$ cat config.mk
export PLATFORM = asap7
export DESIGN_NAME = fetch_unit
export DESIGN_NICKNAME = d
export VERILOG_FILES = /design/src/rtl/fetch_unit_pkg.sv /design/src/rtl/fetch_unit_pc_next_mux.sv /design/src/rtl/fetch_unit.sv
export SDC_FILE = /design/constraint.sdc
export NUM_CORES = 1
export LEC_CHECK = 0
export BUFFER_PORTS_ARGS = -buffer_cell BUFx2_ASAP7_75t_R
export CAP_MARGIN = 0
export CORE_UTILIZATION = 33
export CORNER = WC
export DETAILED_ROUTE_END_ITERATION = 12
export HOLD_SLACK_MARGIN = 10.0
export PLACE_DENSITY_LB_ADDON = 0.12
export SLEW_MARGIN = 20
export SYNTH_ARGS = -nofsm -noshare
export SYNTH_HDL_FRONTEND = slang
export SYNTH_SLANG_ARGS = --single-unit
$ cat constraint.sdc
# times in ps, capacitances in fF
create_clock -name clk -period 285 [get_ports clk]
set_input_delay 0 -clock clk [delete_from_list [all_inputs] [get_ports clk]]
set_output_delay 0 -clock clk [all_outputs]
set_load 0.5 [all_outputs]
$ cat src/rtl/fetch_unit_pkg.sv
// Shared pipeline definitions for the fetch stage: widths, PC step,
// fetch FSM state encoding and the NOP word used by downstream flush logic.
package fetch_unit_pkg;

   localparam int PC_W    = 8;
   localparam int INSTR_W = 32;
   localparam int PC_STEP = 4;

   typedef logic [PC_W-1:0]    pc_t;
   typedef logic [INSTR_W-1:0] instr_t;

   localparam instr_t NOP = '0;

   typedef enum logic {
      RUN   = 1'b0,
      FLUSH = 1'b1
   } fetch_state_e;

   // Byte addresses are forced onto a word boundary before they reach the PC.
   function automatic pc_t align_pc(input pc_t addr);
      return {addr[PC_W-1:2], 2'b00};
   endfunction

endpackage

$ cat src/rtl/fetch_unit_pc_next_mux.sv
// Combinational next-PC select: a taken branch beats stall, and stall beats
// the sequential +4 step (which wraps modulo 256).
module pc_next_mux
   import fetch_unit_pkg::*;
(
   input  logic [PC_W-1:0] pc_i,
   input  logic            stall_i,
   input  logic            branch_taken_i,
   input  logic [PC_W-1:0] branch_target_i,
   output logic [PC_W-1:0] pc_next_o
);

   always_comb begin
      // NOTE: the default assignment before any branch keeps always_comb free of inferred latches.
      pc_next_o = pc_i + PC_W'(PC_STEP);
      if (branch_taken_i) begin
         pc_next_o = align_pc(branch_target_i);
      end else if (stall_i) begin
         pc_next_o = pc_i;
      end
   end

endmodule

$ cat src/rtl/fetch_unit.sv
// Instruction fetch stage: PC register, redirect/flush FSM with a small flush
// counter, and a sticky misaligned-redirect flag.
module fetch_unit
   import fetch_unit_pkg::*;
#(
   parameter int unsigned     EXTRA_FLUSH = 1,
   parameter logic [PC_W-1:0] RESET_PC    = 8'h00
) (
   input  logic               clk,
   input  logic               rst,
   input  logic               stall,
   input  logic               branch_taken,
   input  logic [PC_W-1:0]    branch_target,
   output logic [PC_W-1:0]    imem_addr,
   input  logic [INSTR_W-1:0] imem_data,
   output logic [PC_W-1:0]    PC,
   output logic [INSTR_W-1:0] instruction,
   output logic               unvalid_PC,
   output logic               misalign_err
);

   localparam logic [1:0] FLUSH_LOAD = 2'(EXTRA_FLUSH);
   localparam bit         HAS_FLUSH  = (EXTRA_FLUSH != 0);

   pc_t          pc_q;
   pc_t          pc_d;
   fetch_state_e state_q;
   logic [1:0]   fcnt_q;
   logic         misalign_q;

   pc_next_mux u_pc_next_mux (
      .pc_i            (pc_q),
      .stall_i         (stall),
      .branch_taken_i  (branch_taken),
      .branch_target_i (branch_target),
      .pc_next_o       (pc_d)
   );

   always_ff @(posedge clk) begin
      if (rst) begin
         pc_q       <= align_pc(RESET_PC);
         state_q    <= RUN;
         fcnt_q     <= 2'd0;
         misalign_q <= 1'b0;
      end else begin
         // NOTE: non-blocking assignments so every register updates from pre-edge values.
         pc_q <= pc_d;
         if (branch_taken && (branch_target[1:0] != 2'b00)) begin
            misalign_q <= 1'b1;
         end
         // Stall deliberately has no effect here: the flush window keeps counting.
         unique case (state_q)
            RUN: begin
               if (branch_taken && HAS_FLUSH) begin
                  state_q <= FLUSH;
                  fcnt_q  <= FLUSH_LOAD;
               end
            end
            FLUSH: begin
               if (branch_taken) begin
                  fcnt_q <= FLUSH_LOAD;
               end else if (fcnt_q == 2'd1) begin
                  state_q <= RUN;
                  fcnt_q  <= 2'd0;
               end else begin
                  fcnt_q <= fcnt_q - 2'd1;
               end
            end
            default: begin
               state_q <= RUN;
               fcnt_q  <= 2'd0;
            end
         endcase
      end
   end

   assign imem_addr    = pc_q;
   assign PC           = pc_q;
   assign instruction  = imem_data;
   assign unvalid_PC   = branch_taken | (state_q == FLUSH);
   assign misalign_err = misalign_q;

endmodule

; ---- Word level (Yosys, flattened, before mapping)
; Cells that the tools add are included.
[word_totals]
register_bits = 12
[classes]
n_bitwise = 2
n_mux = 10
addsub = 2
reduce_logical = 3
n_eq_ne = 3
[op_table]
columns = op, n
row1 = 8-bit two-way mux, 2
row2 = "8-bit by 3-bit adder with 8-bit output, second input constant", 1
row3 = 2-bit two-way mux, 3
row4 = 2-bit one-hot mux with 2 select lines, 1
row5 = 1-bit two-way mux, 3
row6 = "2-bit by 1-bit == test with 1-bit output, second input constant", 1
row7 = "2-bit by 1-bit inequality test with 1-bit output, second input constant", 1
row8 = "2-bit inequality test, second input constant", 1
row9 = 1-bit one-hot mux with 2 select lines, 1
row10 = 2-bit nonzero test, 1
row11 = 2-bit OR reduction, 1
row12 = "2-bit by 1-bit subtractor with 2-bit output, second input constant", 1
row13 = 1-bit logical AND, 1
row14 = 1-bit inverter, 1
row15 = 1-bit OR, 1

; ---- Longest topological paths before layout
; Gate-level depths: netlist (run 1).
[depth]
ltp_word = 4
depth_mapped = 5
ltp_nobuf = 3

; ---- By module
; A second synthesis (run 1) with hierarchy kept.
[hier_totals]
hier_cells = 112
area_unflattened_um2 = 12.335
[modules_own_cells]
columns = mod, area_per_inst_um2, n_inst, cells_each
row1 = fetch_unit, 8.821, 1, 83
row2 = pc_next_mux, 3.514, 1, 29

; ---- Least setup slack after synthesis (run 1)
; No wires, ideal clock.
[synth_path]
path_type = flip-flop to flip-flop
from = reg pc_q[2], in the netlist PC[2]
to = reg pc_q[6], in the netlist PC[6]
arrival_time_ps = 319.6
synth_period_minus_slack_ps = 327.9
stages_incl_launch_ff = 6
path_slack_ps = -42.9
path_buffers = 2
required_ps = 276.8
path_cell_list = DFFHQNx1 > BUFx6f > OR5x1 > OA21x2 > AO32x1 > BUFx3
[synth_via]
elab_chain_len = 3
[synth_rtl]
columns = element, line_no
row1 = start: declaration, fetch_unit.sv:25  ; pc_t pc_q;
row2 = start signal: assignment, fetch_unit.sv:41  ; pc_q <= align_pc(RESET_PC);
row3 = start signal: assignment, fetch_unit.sv:47  ; pc_q <= pc_d;
row4 = 8-bit by 3-bit adder with 8-bit output, fetch_unit_pc_next_mux.sv:15  ; pc_next_o = pc_i + PC_W'(PC_STEP);
row5 = 8-bit two-way mux, fetch_unit_pc_next_mux.sv:18  ; end else if (stall_i) begin
row6 = 8-bit two-way mux, fetch_unit_pc_next_mux.sv:16  ; if (branch_taken_i) begin
; No other way between the ends. The select of a mux whose other input is x is not followed.
; A chain may end at the register's enable or synchronous reset.

; ---- Worst setup path after layout (run 1)
; Ends and elaborated chain as after synthesis.

==> run_results.csv, run 1 <==
group,metric,value,unit
run_status,status,"complete, but fails checks",
run_status,failed_checks,"negative setup slack",
cells_and_area,final_nets,188,
route,routedWlPerCell,1.39,um
sta,slew_headroom,69.7,%
sta,rsz0062_at_grt,"yes",
global_routing,overflow,0,
sta,post-route-worst-setup-slack,-6.25,ps
floorplanning,core,32.8,um2
floorplanning,die_y,7.81,um
logic_synthesis,synth.avg_cell_area,0.104,um2
placement,gp_congestion,0.480,
logic_synthesis,synth-seq-cells,10,
sta,period_needed,291,ps
cells_and_area,n_antenna_cell,0,
clock_tree,cts_max_path_buffers,2,
clock_tree,cts_tree,"built",
logic_synthesis,synthCells,107,
floorplanning,fp.dieW,7.81,um
cells_and_area,fill_cells,205,
setup_path,crit_type,"reg2reg",
placement,io_buffers,25,
cells_and_area,drive_above_1_share,67.1,%
clock_tree,htreeDepth,1,
logic_synthesis,yosysTopAreaCellShare,29.5,%
setup_path,startpoint_type,"flop",
cells_and_area,final_core_util,45.1,%
power,p_leak,169,nW
sta,tns,-8.08,ps
logic_synthesis,synth_ff_type,"DFFHQNx1",
sta,fin_crit_sh,102,%
run,max_cap_viol_count,0,
route,num_vias,915,
cells_and_area,multiInputGateArea,4.07,um2
setup_path,arrival,331,ps
placement,hpwl,160,um
logic_synthesis,synth_cell_types,23,
clock_tree,clk_pin_slew,32,ps
floorplanning,pin_count,94,
floorplanning,initial_core_util,34.0,%
global_routing,grt_use_total,5.43,%
route,dr.pass1.iters,3,
sta,finClkSkew,3.90,ps
logic_synthesis,synth_common_cells,"BUFx2 (45), DFFHQNx1 (10), INVx1 (10)",
route,drtAntennaViolNets,0,
clock_tree,clock_sinks,10,
sta,fmax,3430,MHz
global_routing,grt_pass1_vias,1118,
logic_synthesis,synthTopCellsByArea,"BUFx2 (29%), DFFHQNx1 (26%), OA21x2 (5.5%), INVx1 (3.9%), NOR2x1 (3.9%)",
route,drt_iter0_drc,12,
global_routing,grt_pass1_wl,422,um
logic_synthesis,yosysWarnings,1,
sta,slew_viol_final,0,
logic_synthesis,synth.most_common_cell,"BUFx2",
power,worst_ir_drop_vdd,0.00342,V
route,drc,0,
logic_synthesis,synth_area_leader_cell,"BUFx2",
setup_path,crit_path_max_fanout,5,
logic_synthesis,syn-cell-area,11.1,um2
logic_synthesis,async_flop_share,0,%
logic_synthesis,ys_seq_area_share,26.2,%
global_routing,grt_max_degree,11,
clock_tree,clk_latency,59,ps
floorplanning,rows,21,
route,post_drt_via_cell_ratio,4.95,
sta,hold_violations,0,
cells_and_area,area_growth,32.9,%
clock_tree,numCtsBuffers,3,
clock_tree,cts_root_buf,"BUFx2",
power,power.density,6010,nW/um2
setup_path,required,325,ps
sta,setup_viol,2,
sta,worst_pin_slew,97.0,ps
floorplanning,die_area,60.9,um2
setup_path,endpoint_kind,"flop",
route,wirelength,257,um
worst_hold_path,hold_path_class,"in2reg",
cells_and_area,regArea,2.92,um2
power by group:
part | internal (mW) | switching [mW]
clock network | 0.0133 | 0.0119
registers | 0.0350 | 0.00166
logic | 0.0170 | 0.00979
metrics by stage:
stage | instance area (um2) | total power [mW] | std cells | worst slack (ps) | hold slack, ps
after CTS | 14.8 | 0.0897 | 185 | -5.78 | 14.7
after detailed placement | 11.1 | 0.0566 | 135 | -3.60 | 0.0104
after floorplan | 11.3 | 0.0583 | 110 | -39.9 | -8.68
final | 14.8 | 0.0889 | 185 | -6.25 | 15.2
after global routing | 14.8 | 0.0923 | 185 | -16.8 | 10.9
after global placement | 11.1 | 0.0566 | 135 | -1.54 | 0.0104
final cells by class:
cell class / instances / share of cell area [%]
timing repair buffer: 77 / 38.1
multi-input combinational: 38 / 27.5
sequential: 10 / 19.7
tap: 42 / 8.28
inverter: 10 / 2.96
clock buffer: 4 / 2.27
tie: 4 / 1.18
worst max-delay path, cell delays in order (launching register included):
cell,delay [ps]
DFFHQNx1,81
OR5x1,97
BUFx3,41
NAND2x1,13
AO32x1,39
path summary, 6_finish.rpt:
check                                                from                        end  slack [ps]  depth (start not counted)
worst max register to register         PC[2]$_SDFFE_PP0P_         PC[6]$_SDFFE_PP0P_          -6                          4
worst min-delay path                     branch_target[2]         PC[2]$_SDFFE_PP0P_          15                          3
worst max-delay path                   PC[2]$_SDFFE_PP0P_         PC[6]$_SDFFE_PP0P_          -6                          4
worst min register to register  misalign_err$_SDFFE_PP0P_  misalign_err$_SDFFE_PP0P_         102                          2
per-layer routing:
metal / share of wire, % / track usage, % / wire length, um
M2: 28 / 8.53 / 72
M4: 21 / 6.67 / 55
M7: 0 / 0 / 0
M6: 0 / 0 / 0
M5: 12 / 3.96 / 32
M3: 38 / 8.51 / 97
layout by cell type (no fill, tap or decap), types with 3 or more instances in the layout:
master,instances
BUFx2,79
DFFHQNx1,10
INVx1,10
OA21x2,6
NOR2x1,5
AND2x2,4
TIELOx1,4
NAND2x1,3
AND3x1,3
logic make-up after synthesis:
logic type,count (synthesis),synth area share (%)
simple gates,18,14.4
xor+xnor,2,2.88
compound gates,18,19.3
buf+inv,58,36.8
other cells,1,0.393
flops,10,26.2
sequential cells by signal (all words and copies together), names as in the netlist:
| signal | cells |
|---|---|
| PC | 6 |
| fcnt_q | 2 |
| misalign_err | 1 |
| state_q | 1 |
repair_timing:
action,CTS,global route
hold endpoints to repair,42,0
setup buffers,1,0
pin swaps,2,1
endpoints found under the setup margin,1,2
gates resized for setup,0,0
hold buffers,45,0
(Power assumes the default switching activity.)
==> inputs of run 2 (changes only) <==
--- a/config.mk
+++ b/config.mk
@@ -5,9 +5,10 @@
 export SDC_FILE = /design/constraint.sdc
 export NUM_CORES = 1
 export LEC_CHECK = 0
+export ABC_AREA = 1
 export BUFFER_PORTS_ARGS = -buffer_cell BUFx2_ASAP7_75t_R
 export CAP_MARGIN = 0
-export CORE_UTILIZATION = 33
+export CORE_UTILIZATION = 34
 export CORNER = WC
 export DETAILED_ROUTE_END_ITERATION = 12
 export HOLD_SLACK_MARGIN = 10.0
==> run 2 against run 1 <==
The run now ends clean. Sequential share of layout area fell by 0.78 points. Worst hold slack got worse by 0.21 ps. Register-to-register slack improved by 18 ps. Clock skew fell by 0.37 ps. Flip-flop and latch count did not move. First-iteration DRC count fell by 50%. Clock power fell by 25%. Synthesized area rose by 6.7%.
==> run_results.csv, run 2 <==
group,metric,value,unit
run_status,status,"finished, final reports clean",
worst_hold_path,hold_path_class,"in2reg",
clock_tree,htreeDepth,1,
setup_path,startpoint_type,"flop",
setup_path,crit_type,"reg2reg",
clock_tree,clock_sinks,10,
sta,period_needed,273,ps
floorplanning,fp.dieW,7.91,um
sta,finClkSkew,3.52,ps
cells_and_area,n_antenna_cell,0,
sta,hold_violations,0,
route,dr.pass1.iters,2,
power,power_frac_comb,33.5,%
setup_path,arrival,314,ps
logic_synthesis,synth_cell_types,27,
power,p_clk_share,22.4,%
placement,io_buffers,25,
sta,tns,0,ps
setup_path,crit_path_max_incr_delay,91,ps
floorplanning,rows,21,
route,wl_m2,85,um
sta,setup_viol,0,
sta,rsz0062_at_grt,"no",
clock_tree,cts_tree,"built",
sta,slew_viol_final,0,
clock_tree,cts_max_path_buffers,2,
clock_tree,clk_latency,57,ps
logic_synthesis,synth.avg_cell_area,0.109,um2
power,power.internal,0.0599,mW
floorplanning,initial_core_util,35.9,%
logic_synthesis,synthTopCellsByArea,"BUFx2 (26%), DFFHQNx1 (25%), AOI21x1 (5.9%), OA21x2 (5.2%), NAND2x1 (4.4%)",
setup_path,required,325,ps
cells_and_area,layout_commonest_cell,"BUFx2",
power,p_leak,172,nW
cells_and_area,largest_register_ffs,6,
global_routing,grt_use_total,5.57,%
floorplanning,core,33.1,um2
power,p_sw,0.0242,mW
logic_synthesis,async_flop_share,0,%
logic_synthesis,synth-seq-cells,10,
floorplanning,pin_count,94,
global_routing,grt_max_degree,11,
placement,place_area,11.5,um2
setup_path,critical_path.cell_chain,"NOR2x1 > AND2x2 > NAND3x1 > NAND2x1 > AOI21x1 > BUFx2",
power,worst_ir_drop_vdd,0.00260,V
placement,place_ws,19.4,ps
sta,worst_pin_slew,103,ps
sta,fin_crit_sh,96.0,%
logic_synthesis,yosysTopAreaCellShare,26.4,%
cells_and_area,final_cell_mix,"BUFx2 (80), DFFHQNx1 (10), INVx1 (8)",
route,routedWlPerCell,1.53,um
route,drtAntennaViolNets,0,
logic_synthesis,syn-cell-area,11.9,um2
logic_synthesis,yosysWarnings,1,
cells_and_area,final_core_util,46.6,%
floorplanning,die_y,7.91,um
cells_and_area,fill_cells,212,
clock_tree,cts_resized,0,
power,power.density,5480,nW/um2
global_routing,grt_pass1_wl,431,um
power,power,0.0844,mW
route,wirelength,288,um
logic_synthesis,synth_common_cells,"BUFx2 (43), DFFHQNx1 (10), INVx1 (8)",
logic_synthesis,ys_seq_area_share,24.6,%
run,max_cap_viol_count,0,
sta,fmax,3660,MHz
placement,hpwl,164,um
global_routing,grt_pass1_vias,1046,
power,netSwitchingFraction,28.7,%
setup_path,regToRegSetupSlack,12,ps
logic_synthesis,synth.most_common_cell,"BUFx2",
cells_and_area,stdcell_count,188,
cells_and_area,area_growth,29.7,%
cells_and_area,final_nets,192,
cells_and_area,fin_area,15.4,um2
logic_synthesis,synthCells,109,
clock_tree,numCtsBuffers,3,
route,m4_length,64,um
cells_and_area,drive_above_1_share,67.1,%
route,drc,0,
global_routing,overflow,0,
setup_path,endpoint_kind,"flop",
clock_tree,cts_root_buf,"BUFx2",
route,drt_iter0_drc,6,
sta,slew_headroom,67.9,%
sta,post-route-worst-setup-slack,11.5,ps
sta,hold_ws,15.0,ps
route,post_drt_via_cell_ratio,5.11,
route,wl_m3,110,um
placement,gp_congestion,0.468,
clock_tree,clk_pin_slew,29,ps
logic_synthesis,synth_area_leader_cell,"BUFx2",
placement,place_inst,134,
setup_path,crit_path_max_fanout,3,
route,num_vias,961,
floorplanning,die_area,62.5,um2
setup_path,worst_path_max_delay_cell,"DFFHQNx1",
logic_synthesis,synth_ff_type,"DFFHQNx1",
power,pwr-share-seq,44.1,%
## run 2: layout make-up
type | count | area, um2 | area share, %
timing repair buffer | 77 | 5.61 | 36.5
multi-input combinational | 40 | 4.55 | 29.5
sequential | 10 | 2.92 | 18.9
tap | 42 | 1.22 | 7.95
inverter | 12 | 0.700 | 4.55
clock buffer | 3 | 0.219 | 1.42
tie | 4 | 0.175 | 1.14
## run 2: timing repair
| item | CTS | global route |
|---|---|---|
| endpoints found under the setup margin | 0 | 1 |
| endpoints found under the hold margin | 40 | 0 |
| setup buffers | 0 | 3 |
| hold buffers | 48 | 0 |
## run 2: final timing paths
| check | cells past startpoint | start | end |
|---|---|---|---|
| max reg2reg | 6 | PC[4]$_SDFFE_PP0P_ | PC[7]$_SDFFE_PP0P_ |
| min reg2reg | 2 | misalign_err$_SDFFE_PP0P_ | misalign_err$_SDFFE_PP0P_ |
| min | 4 | rst | misalign_err$_SDFFE_PP0P_ |
| max | 6 | PC[4]$_SDFFE_PP0P_ | PC[7]$_SDFFE_PP0P_ |
## run 2: worst max-delay path: cells and delay by family, from the launching register on
family | cells | cell delay, ps
compound gates | 1 | 17
flops | 1 | 91
simple gates | 4 | 119
buf+inv | 1 | 28
## run 2: kinds of logic after synthesis
kind of cell	count (synthesis)	share of synthesized area (%)
other	1	0.369
AND/OR/NAND/NOR	18	15.7
XOR/XNOR	2	2.70
buffers and inverters	58	36.7
flip-flops	10	24.6
AO/OA/AOI/OAI	20	19.9
## run 2: power by group through the flow
stage / Sequential, mW / Combinational [mW] / Clock [mW]
2_1_floorplan: 0.0383 / 0.0212 / 0
3_3_place_gp: 0.0383 / 0.0189 / 0
3_5_place_dp: 0.0383 / 0.0189 / 0
4_1_cts: 0.0372 / 0.0280 / 0.0194
5_1_grt: 0.0373 / 0.0299 / 0.0200
6_report: 0.0372 / 0.0283 / 0.0189
## run 2: layer usage
metal	vias up	part of all wire, %	GRT usage (%)
M1	371	-	-
M2	437	30	8.87
M3	113	38	9.25
M4	40	22	6.68
M5	0	9.4	3.36
M6	0	0	0
M7	-	0	0
